File: src/rtl/crc_mem_pkg.sv
// rtl/crc_mem_pkg.sv - shared state enum and CRC/burst helper functions for the CRC-protected memory
package crc_mem_pkg;

    typedef enum logic [2:0] {
        S_IDLE,
        S_ENC,
        S_WR,
        S_RD,
        S_DEC,
        S_DONE
    } state_e;

    // Codeword width: payload followed by its CRC.
    function automatic int cw_of(input int data_w, input int crc_w);
        return data_w + crc_w;
    endfunction

    // One MSB-first LFSR step; only the low crc_w bits are meaningful.
    function automatic logic [31:0] crc_step(input logic [31:0] crc, input logic bit_in,
                                             input logic [31:0] poly, input int crc_w);
        logic [31:0] mask;
        logic        fb;
        mask = (32'h1 << crc_w) - 32'h1;
        fb   = (((crc >> (crc_w - 1)) & 32'h1) != 32'h0) ^ bit_in;
        return ((crc << 1) & mask) ^ (fb ? (poly & mask) : 32'h0);
    endfunction

    // Bits lsb..lsb+len_m1 set, clipped at cw (no wrap-around).
    function automatic logic [63:0] burst_mask(input int lsb, input int len_m1, input int cw);
        logic [63:0] m;
        m = '0;
        for (int i = 0; i < 64; i++) begin
            if (i >= lsb && i <= lsb + len_m1 && i < cw) begin
                m = m | (64'h1 << i);
            end
        end
        return m;
    endfunction

endpackage

File: src/rtl/crc_protected_memory_param_lfsr.sv
// rtl/crc_protected_memory_param_lfsr.sv - bit-serial CRC LFSR (crc_lfsr_serial), MSB first, init 0
module crc_lfsr_serial
    import crc_mem_pkg::*;
#(
    parameter int               CRC_W = 4,
    parameter logic [CRC_W-1:0] POLY  = 4'h3
) (
    input  logic             clk,
    input  logic             rst,
    input  logic             clear,
    input  logic             shift_en,
    input  logic             bit_in,
    output logic [CRC_W-1:0] crc_out
);

    logic [CRC_W-1:0] crc_q;
    logic [CRC_W-1:0] crc_d;

    // Next remainder: clear wins over shifting.
    always_comb begin
        crc_d = crc_q;
        if (clear) begin
            crc_d = '0;
        end else if (shift_en) begin
            crc_d = CRC_W'(crc_step(32'(crc_q), bit_in, 32'(POLY), CRC_W));
        end
    end

    // Remainder register.
    always_ff @(posedge clk) begin
        if (!rst) begin
            crc_q <= '0;
        end else begin
            crc_q <= crc_d;
        end
    end

    assign crc_out = crc_q;

endmodule

File: src/rtl/crc_protected_memory_param.sv
// rtl/crc_protected_memory_param.sv - CRC-protected RAM with serial encode/check; injector under CRC_FAULT_INJECT_EN
module crc_protected_memory_param
    import crc_mem_pkg::*;
#(
    parameter int               DATA_W    = 8,
    parameter int               CRC_W     = 4,
    parameter logic [CRC_W-1:0] POLY      = 4'h3,
    parameter int               DEPTH     = 16,
    parameter int               MAX_BURST = 4,
    parameter int               ERR_CNT_W = 8,
    localparam int              ADDR_W    = $clog2(DEPTH),
    localparam int              CW        = cw_of(DATA_W, CRC_W),
    localparam int              FA_W      = $clog2(CW),
    localparam int              BL_W      = $clog2(MAX_BURST)
) (
    input  logic                 clk,
    input  logic                 rst,
    input  logic                 write,
    input  logic                 read,
    input  logic [ADDR_W-1:0]    addr_in,
    input  logic [DATA_W-1:0]    data_in,
    input  logic                 fault_enable,
    input  logic [FA_W-1:0]      fault_addr,
    input  logic [BL_W-1:0]      burst_len,
    output logic                 write_busy,
    output logic                 read_busy,
    output logic                 data_valid,
    output logic                 error_detected,
    output logic [DATA_W-1:0]    data_out,
    output logic [ERR_CNT_W-1:0] err_count
);

    localparam int CNT_W = $clog2(CW + 1);

    state_e               state_q, state_d;
    logic [CNT_W-1:0]     cnt_q, cnt_d;
    logic [ADDR_W-1:0]    addr_q, addr_d;
    logic [DATA_W-1:0]    data_q, data_d;
    logic [CW-1:0]        cw_q, cw_d;
    logic [DATA_W-1:0]    dout_q, dout_d;
    logic                 err_q, err_d;
    logic [ERR_CNT_W-1:0] err_cnt_q, err_cnt_d;

    logic                 enc_clear, enc_shift, dec_clear, dec_shift;
    logic                 ram_we;
    logic [ADDR_W-1:0]    ram_raddr;
    logic [CW-1:0]        ram_rdata_q;
    logic [CW-1:0]        cw_inj;
    logic [CW-1:0]        cw_rot;
    logic [CRC_W-1:0]     enc_crc, dec_crc;
    logic [CW-1:0]        mem [DEPTH];

`ifdef CRC_FAULT_INJECT_EN
    // Burst injector: invert the selected bits of the word read from RAM.
    assign cw_inj = fault_enable
                  ? (ram_rdata_q ^ CW'(burst_mask(int'(fault_addr), int'(burst_len), CW)))
                  : ram_rdata_q;
`else
    // No injector: codeword passes through untouched, fault ports are inert.
    assign cw_inj = ram_rdata_q;
    wire unused_fault = &{1'b0, fault_enable, fault_addr, burst_len};
`endif

    // Both the payload and the captured codeword rotate rather than shift, so
    // after a full pass they are back in their original order.
    assign cw_rot = {cw_q[CW-2:0], cw_q[CW-1]};

    crc_lfsr_serial #(.CRC_W(CRC_W), .POLY(POLY)) u_enc (
        .clk      (clk),
        .rst      (rst),
        .clear    (enc_clear),
        .shift_en (enc_shift),
        .bit_in   (data_q[DATA_W-1]),
        .crc_out  (enc_crc)
    );

    crc_lfsr_serial #(.CRC_W(CRC_W), .POLY(POLY)) u_dec (
        .clk      (clk),
        .rst      (rst),
        .clear    (dec_clear),
        .shift_en (dec_shift),
        .bit_in   (cw_q[CW-1]),
        .crc_out  (dec_crc)
    );

    // Next-state and datapath control for the write/read sequencer.
    always_comb begin
        state_d   = state_q;
        cnt_d     = cnt_q;
        addr_d    = addr_q;
        data_d    = data_q;
        cw_d      = cw_q;
        dout_d    = dout_q;
        err_d     = err_q;
        err_cnt_d = err_cnt_q;
        enc_clear = 1'b0;
        enc_shift = 1'b0;
        dec_clear = 1'b0;
        dec_shift = 1'b0;
        ram_we    = 1'b0;
        ram_raddr = addr_q;
        unique case (state_q)
            S_IDLE: begin
                ram_raddr = addr_in;
                if (write) begin
                    state_d   = S_ENC;
                    addr_d    = addr_in;
                    data_d    = data_in;
                    cnt_d     = '0;
                    enc_clear = 1'b1;
                end else if (read) begin
                    state_d   = S_RD;
                    addr_d    = addr_in;
                end
            end
            S_ENC: begin
                enc_shift = 1'b1;
                data_d    = {data_q[DATA_W-2:0], data_q[DATA_W-1]};
                cnt_d     = cnt_q + 1'b1;
                if (cnt_q == CNT_W'(DATA_W - 1)) begin
                    state_d = S_WR;
                    cnt_d   = '0;
                end
            end
            S_WR: begin
                ram_we  = rst;
                state_d = S_IDLE;
            end
            S_RD: begin
                cw_d      = cw_inj;
                cnt_d     = '0;
                dec_clear = 1'b1;
                state_d   = S_DEC;
            end
            S_DEC: begin
                dec_shift = 1'b1;
                cw_d      = cw_rot;
                cnt_d     = cnt_q + 1'b1;
                if (cnt_q == CNT_W'(CW - 1)) begin
                    state_d = S_DONE;
                    cnt_d   = '0;
                    dout_d  = cw_rot[CW-1:CRC_W];
                    err_d   = CRC_W'(crc_step(32'(dec_crc), cw_q[CW-1], 32'(POLY), CRC_W)) != '0;
                end
            end
            S_DONE: begin
                if (err_q && err_cnt_q != '1) begin
                    err_cnt_d = err_cnt_q + 1'b1;
                end
                state_d = S_IDLE;
            end
            default: state_d = S_IDLE;
        endcase
    end

    // Sequencer and output registers.
    always_ff @(posedge clk) begin
        if (!rst) begin
            state_q   <= S_IDLE;
            cnt_q     <= '0;
            addr_q    <= '0;
            data_q    <= '0;
            cw_q      <= '0;
            dout_q    <= '0;
            err_q     <= 1'b0;
            err_cnt_q <= '0;
        end else begin
            state_q   <= state_d;
            cnt_q     <= cnt_d;
            addr_q    <= addr_d;
            data_q    <= data_d;
            cw_q      <= cw_d;
            dout_q    <= dout_d;
            err_q     <= err_d;
            err_cnt_q <= err_cnt_d;
        end
    end

    // Codeword RAM: synchronous write and registered read, contents not reset.
    always_ff @(posedge clk) begin
        if (ram_we) begin
            mem[addr_q] <= {data_q, enc_crc};
        end
        ram_rdata_q <= mem[ram_raddr];
    end

    assign write_busy     = (state_q == S_ENC) || (state_q == S_WR);
    assign read_busy      = (state_q == S_RD) || (state_q == S_DEC) || (state_q == S_DONE);
    assign data_valid     = (state_q == S_DONE);
    assign error_detected = err_q;
    assign data_out       = dout_q;
    assign err_count      = err_cnt_q;

endmodule

File: config.mk
export PLATFORM = asap7
export DESIGN_NAME = crc_protected_memory_param
export DESIGN_NICKNAME = d
export VERILOG_FILES = /design/src/rtl/crc_mem_pkg.sv /design/src/rtl/crc_protected_memory_param_lfsr.sv /design/src/rtl/crc_protected_memory_param.sv
export SDC_FILE = /design/constraint.sdc
export NUM_CORES = 1
export LEC_CHECK = 0
export BUFFER_PORTS_ARGS = -buffer_cell BUFx2_ASAP7_75t_R
export CAP_MARGIN = 20
export CORE_AREA = 1 1 20.4 20.6
export CORNER = BC
export DETAILED_ROUTE_END_ITERATION = 12
export DIE_AREA = 0 0 21.4 21.6
export PLACE_DENSITY_LB_ADDON = 0.25
export SETUP_SLACK_MARGIN = 5.0
export SLEW_MARGIN = 20
export SYNTH_ARGS = -nofsm -noshare
export SYNTH_HDL_FRONTEND = slang
export SYNTH_SLANG_ARGS = --single-unit
File: constraint.sdc
# times in ps, capacitances in fF
create_clock -name clk -period 299 [get_ports clk]
set_input_delay 44.85 -clock clk [delete_from_list [all_inputs] [get_ports clk]]
set_output_delay 44.85 -clock clk [all_outputs]
set_load 2 [all_outputs]
==> results.yml, run 1 <==
finish:
  final_area_um2: 193
  drive_above_1_share_pct: 36.3
  nets: 1370
  syn_to_final_growth_pct: 4.62
  postLayoutCoreUtil_pct: 51.4
  antenna_cells: 0
critical_path:
  reg2regPathDepth: 7
  worst_path_max_delay_cell: "DFFHQNx1"
  worst_ep_arrival_time_ps: 229
  crit_buf_inv: 4
  cp.depth: 6
  worst_path_largest_cell_delay_ps: 53
  reg2reg_slack_ps: 32
  crit_type: "reg2out"
  worstPathCellList: "BUFx3 -> INVx2 -> OR3x1 -> INVx1 -> OR2x2 -> BUFx2"
  rr_endpoint: "cw_inj[10]$_DFF_P_"
  cp-end-kind: "output pin"
  cp_max_fo: 8
  crit_required_ps: 254
  crit_path_start_kind: "flop"
  reg2reg_from: "state_q[0]$_SDFFE_PN0P_"
  critPathTopFamily: "buffers and inverters"
global_route:
  grt_pass1_vias: 10700
  m4_usage_pct: 1.87
  grt_overflow: 0
  grt_usage_pct: 10.0
  grt_pass1_wl_um: 5950
  grt_most_used_layer: "M2"
  m3_usage_pct: 19.5
  grt_max_degree: 51
  m2_usage_pct: 25.8
clocking:
  cts_tree: "built"
  htree_levels: 1
  cts_buffers: 31
  cts_buffer_depth: 3
  cts_sinks: 260
  insertion_delay_ps: 78
  clock-root-buffer: "BUFx4"
  clk_pin_slew_ps: 13
min_path:
  hold_path.class: "in2reg"
  hold_start: "data_in[0]"
  hold_depth: 4
  hold_end: "data_q[0]$_SDFFE_PN0P_"
sta:
  drv_slew: 0
  hold_viol: 0
  final.period_utilization_pct: 91.5
  rsz0062_at_grt: "false"
  clock.fmax_mhz: 3650
  relSlewSlack_pct: 60.1
  period_minus_slack_ps: 274
  finalSetupTns_ps: 0
  finalSetupViolCount: 0
  hold_ws_ps: 11.8
  skew_ps: 7.19
  worst_slew_pin_slew_ps: 128
place:
  dp_hpwl_um: 2580
  portBuffers: 35
  gp_congestion: 0.584
  placed_area_um2: 184
floorplan:
  die_area_um2: 462
  core_um2: 376
  rows: 72
  dieHeight_um: 21.6
  die_x_um: 21.4
  initial_core_util_pct: 49.1
  io_pins: 43
pwr:
  vdd_drop_max_v: 0.00602
  power_leakage_uw: 0.129
  powerDensity_mw_per_mm2: 21300
yosys:
  netlist_top_cells_area: "DFFHQNx1 (41%), OA211x2 (8.6%), NAND2x1 (7.7%)"
  synth_top_area_share_pct: 41.1
  yosys_most_used_dff: "DFFHQNx1"
  yosysSeqAreaShare_pct: 41.1
  synth_area_um2: 185
  synth_cell_types: 35
  postSynthCellCount: 1352
  ys_seq_elements: 260
  avgSynthCellArea_um2: 0.137
  synth_fp_nets: 1375
  yosysWarnings: 1
  async_reset_ff_share_pct: 0
  yosysTopAreaCell: "DFFHQNx1"
route:
  drc: 0
  vias: 12600
  dr.pass1.iters: 4
  drt_iter0_markers: 259
  final_antenna_net_count: 0
  routed_via_density: 8.34
  wire_per_inst_um: 2.60
  totalWireLength_um: 3920
run:
  cap_viol_max_count: 0
run_status:
  status: "completed"
## per-stage QoR
step,setup slack (ps),total power (µW),std cells
global placement,42.3,3040,1438
global route,13.6,4210,1509
finish,25.3,4100,1509
detailed placement,42.7,3050,1438
floorplan,75.4,2930,1352
CTS,6.23,4110,1505
## where the power goes
part           switching (µW)  total, µW  leakage, µW  internal (µW)
sequential                195       1940       0.0361           1750
combinational             544       1070       0.0861            528
clock                     468       1090      0.00635            622
total                    1210       4100        0.129           2900
## placed cells by master (no fill, tap or decap), types with 3 or more instances in the layout
master,count
DFFHQNx1,259
NAND2x1,162
OA211x2,136
OA21x2,125
AOI21x1,104
AO21x1,76
INVx1,65
AND3x1,62
BUFx2,58
AND2x2,55
BUFx3,40
AO221x1,31
NOR2x1,29
BUFx8,28
OR2x2,17
AOI221x1,17
OAI22x1,13
AOI211x1,11
AOI22x1,10
OR3x1,10
BUFx4f,10
XNOR2x2,7
AO22x1,6
OR5x1,6
OAI21x1,3
AND4x1,3
BUFx4,3
BUFx12,3
## cell usage after synthesis, drive strengths merged (3+ instances only)
| master | instances |
|---|---|
| AND4 | 3 |
| AO21 | 76 |
| OA21 | 125 |
| OAI22 | 13 |
| OAI21 | 3 |
| AND5 | 3 |
| NOR2 | 29 |
| AO22 | 6 |
| OA211 | 136 |
| OR2 | 17 |
| OR5 | 6 |
| AND2 | 56 |
| XNOR2 | 7 |
| AND3 | 62 |
| AOI21 | 104 |
| AOI22 | 10 |
| BUF | 131 |
| INV | 67 |
| NAND2 | 164 |
| AOI211 | 11 |
| DFFHQN | 260 |
| OR3 | 11 |
| AOI221 | 17 |
| AO221 | 31 |
## metal layers
layer | routed length, µm | vias to the layer above
M2 | 1660 | 7069
M1 | - | 4779
M6 | 0 | 0
M3 | 1850 | 667
M5 | 85 | 0
M7 | 0 | -
M4 | 322 | 75
## cells by family (layout without fill, tap and decap cells)
kind of cell              after synthesis  in the layout  share of synthesized area [%]
DFF                                   260            260                           41.1
xor gates and xnor gates                8              8                          0.695
AOI/OAI and AO/OA                     533            533                           33.6
buffers and inverters                 198            211                           7.41
and+or+nand+nor                       353            353                           17.2
## area by class of cell
cell class / count / area [µm²]
Tap cell: 144 / 4.20
Clock inverter: 1 / 0.0729
Fill cell: 1849 / 183
Sequential cell: 260 / 75.8
Timing Repair Buffer: 93 / 7.44
Inverter: 67 / 2.96
Clock buffer: 50 / 7.51
Multi-Input combinational cell: 894 / 95.1
## what timing repair did
item | 4_1_cts | 5_1_grt
hold endpoints to repair | 13 | 1
setup buffers | 0 | 3
gates resized for setup | 1 | 1
endpoints found under the setup margin | 1 | 1
hold buffers | 16 | 1
## worst min-delay path, cell delays in order
cell and delay (ps):
BUFx2 10, BUFx2 12, AO21x1 13, OA211x2 21
## worst max path at each step
stage                                       start                  to  slack [ps]
after floorplan           state_q[2]$_SDFFE_PN0P_           read_busy          75
final                     state_q[1]$_SDFFE_PN0P_           read_busy          25
after detailed placement  state_q[2]$_SDFFE_PN0P_  cw_inj[10]$_DFF_P_          43
after global routing      state_q[1]$_SDFFE_PN0P_           read_busy          14
after CTS                 state_q[2]$_SDFFE_PN0P_           read_busy           6
after global placement    state_q[0]$_SDFFE_PN0P_   cw_inj[0]$_DFF_P_          42
## sequential cells by signal, summed over array words and instances (netlist names)
| name | cells |
|---|---|
| mem | 192 |
| cw_inj | 12 |
| cw_q | 12 |
| data_out | 8 |
| data_q | 8 |
| err_count | 8 |
| addr_q | 4 |
| cnt_q | 4 |
| u_dec.crc_out | 4 |
| u_enc.crc_out | 4 |
| state_q | 3 |
| error_detected | 1 |
Note: power is estimated with default switching activity, not from simulation.
==> inputs of run 2 (changes only) <==
CORE_AREA = 1 1 20.2 20.4   (was 1 1 20.4 20.6)
DIE_AREA = 0 0 21.2 21.4   (was 0 0 21.4 21.6)
SYNTH_HIERARCHICAL = 1   (was unset)
SYNTH_MINIMUM_KEEP_SIZE = 0   (was unset)
==> run 2 against run 1 <==
Register-to-register slack worse by 8 ps. Largest cell class unchanged. Critical path type is now reg2reg. Cell area decreased by 1.4%. Clock power down 6%. Global-route usage is essentially flat. Core utilization increased by 0.45 points.
==> results.yml, run 2 <==
route:
  totalWireLength_um: 3920
  m4_length_um: 326
  routed_via_density: 8.46
  vias: 12600
  wirelength_m2_um: 1590
  final_antenna_net_count: 0
  wl_m3_um: 1940
  dr.pass1.iters: 4
  wire_per_inst_um: 2.62
  drc: 0
  drt_iter0_markers: 431
finish:
  finalNonFillerCells: 1494
  largest_register_ffs: 192
  nets: 1358
  antenna_cells: 0
  top_register: "mem"
  layout_commonest_cell: "DFFHQNx1"
  final_cell_mix: "DFFHQNx1 (257), OA211x2 (163), AO21x1 (128), AOI21x1 (116), AND3x1 (94)"
  drive_above_1_share_pct: 33.6
  syn_to_final_growth_pct: 4.80
sta:
  finalSetupTns_ps: 0
  rsz0062_at_grt: "false"
  drv_slew: 0
  worst_slew_pin_slew_ps: 147
  finalSetupViolCount: 0
  hold_viol: 0
  period_minus_slack_ps: 275
  final.period_utilization_pct: 92.1
  clock.fmax_mhz: 3630
  relSlewSlack_pct: 54.2
  skew_ps: 7.17
critical_path:
  worst_path_largest_cell_delay_ps: 51
  cp_max_fo: 52
  crit_type: "reg2reg"
  reg2reg_slack_ps: 24
  crit_buf_inv: 2
  cp-end-kind: "flop"
  cp_common_cell: "BUFx3"
  worst_path_max_delay_cell: "OA211x2"
  crit_path_start_kind: "flop"
  worst_ep_arrival_time_ps: 338
  worstPathCellList: "BUFx3 -> AO31x2 -> BUFx3 -> OA211x2 -> AO21x1 -> AO221x1 -> OAI22x1"
  critPathTopFamily: "compound AO/OA/AOI/OAI gates"
  crit_required_ps: 361
floorplan:
  rows: 71
  dieHeight_um: 21.4
  die_area_um2: 454
  io_pins: 43
  core_um2: 367
  die_x_um: 21.2
  initial_core_util_pct: 49.5
clocking:
  clk_pin_slew_ps: 12
  cts_buffers: 30
  clock-root-buffer: "BUFx4"
  cts_tree: "built"
  cts_sinks: 260
  cts_buffer_depth: 3
  insertion_delay_ps: 79
  htree_levels: 1
run:
  cap_viol_max_count: 0
place:
  portBuffers: 35
  gp_congestion: 0.571
  dp_hpwl_um: 2520
  dpl.cell_count: 1427
yosys:
  yosys_most_used_dff: "DFFHQNx1"
  yosysSeqAreaShare_pct: 41.7
  netlist_top_cells_area: "DFFHQNx1 (42%), OA211x2 (10%), AOI21x1 (7.4%)"
  ys_seq_elements: 260
  postSynthCellCount: 1334
  synth_top_area_share_pct: 41.7
  async_reset_ff_share_pct: 0
  yosysTopAreaCell: "DFFHQNx1"
  yosys.cell_count.top_type: "DFFHQNx1"
  synth_fp_nets: 1357
  ys_top_cells_by_count: "DFFHQNx1 (260), OA211x2 (163), AO21x1 (128)"
  avgSynthCellArea_um2: 0.136
  yosysWarnings: 34
  synth_cell_types: 37
  synth_area_um2: 182
min_path:
  hold_path.class: "in2reg"
global_route:
  grt_overflow: 0
  grt_max_degree: 56
  grt_pass1_vias: 11100
  grt_pass1_wl_um: 5950
  grt_usage_pct: 10.1
run_status:
  status: "completed"
pwr:
  power_leakage_uw: 0.124
  vdd_drop_max_v: 0.00482
  powerDensity_mw_per_mm2: 18800
run 2: changes by cell type after synthesis, sizes merged, moves of 9 or more:
cell / delta
NAND2: -75
NOR2: +35
OA211: +27
BUF: -9
OA21: -73
AOI21: +12
AND3: +32
AOI22: -9
AO21: +52
AOI221: -17
AO221: +19
run 2: layout make-up:
type / instances / area [µm²]
inverters: 62 / 2.83
fillers: 1803 / 177
well taps: 142 / 4.14
multi-input cells: 890 / 93.4
repair buffers: 91 / 7.36
clock buffers: 49 / 6.85
flip-flops and latches: 260 / 75.9
run 2: worst paths after layout:
check                          startpoint                      to  cells past startpoint
hold / removal                 addr_in[0]  addr_q[0]$_SDFFE_PN0P_                      3
setup / recovery  state_q[1]$_SDFFE_PN0P_      cw_inj[11]$_DFF_P_                      7
setup reg to reg  state_q[1]$_SDFFE_PN0P_      cw_inj[11]$_DFF_P_                      7
hold reg to reg      mem[10][9]$_DFFE_PP_    mem[10][9]$_DFFE_PP_                      1
run 2: power by group:
group / total, µW / switching (µW) / internal (µW)
combinational: 771 / 376 / 395
sequential: 1780 / 159 / 1620
clock: 1020 / 464 / 558
total: 3570 / 998 / 2580
run 2: kinds of logic after synthesis:
family / synth area share, %
and+or+nand+nor: 17.2
DFF: 41.7
buffers and inverters: 6.96
AOI/OAI and AO/OA: 33.5
xor gates and xnor gates: 0.722
run 2: through the flow:
step | util, % | setup slack, ps | power [µW] | hold WS [ps] | area (µm²)
global placement | 49.6 | 26.3 | 2580 | 35.1 | 182
detailed placement | 49.6 | 24.4 | 2590 | 35.5 | 182
finish | 51.8 | 23.6 | 3570 | 5.18 | 190
floorplan | - | 77.0 | 2500 | 34.3 | 182
global route | 51.8 | 16.4 | 3660 | 0.765 | 190
CTS | 51.7 | 6.60 | 3570 | 0.501 | 190
run 2: what timing repair did:
action,in CTS,in global routing
hold buffers,13,1
setup endpoints to repair,1,1
endpoints found under the hold margin,13,1
gates resized for setup,4,0
setup buffers,0,4
run 2: metal layers:
metal	global-route usage (%)	share of wire [%]
M2	24.6	40
M3	20.9	49
M4	1.88	8.3
M5	1.39	1.7
M6	0	0
M7	0	0
run 2: tightest hold or removal path: stages:
cell and delay, ps:
BUFx2 10, BUFx2 15, OA211x2 22
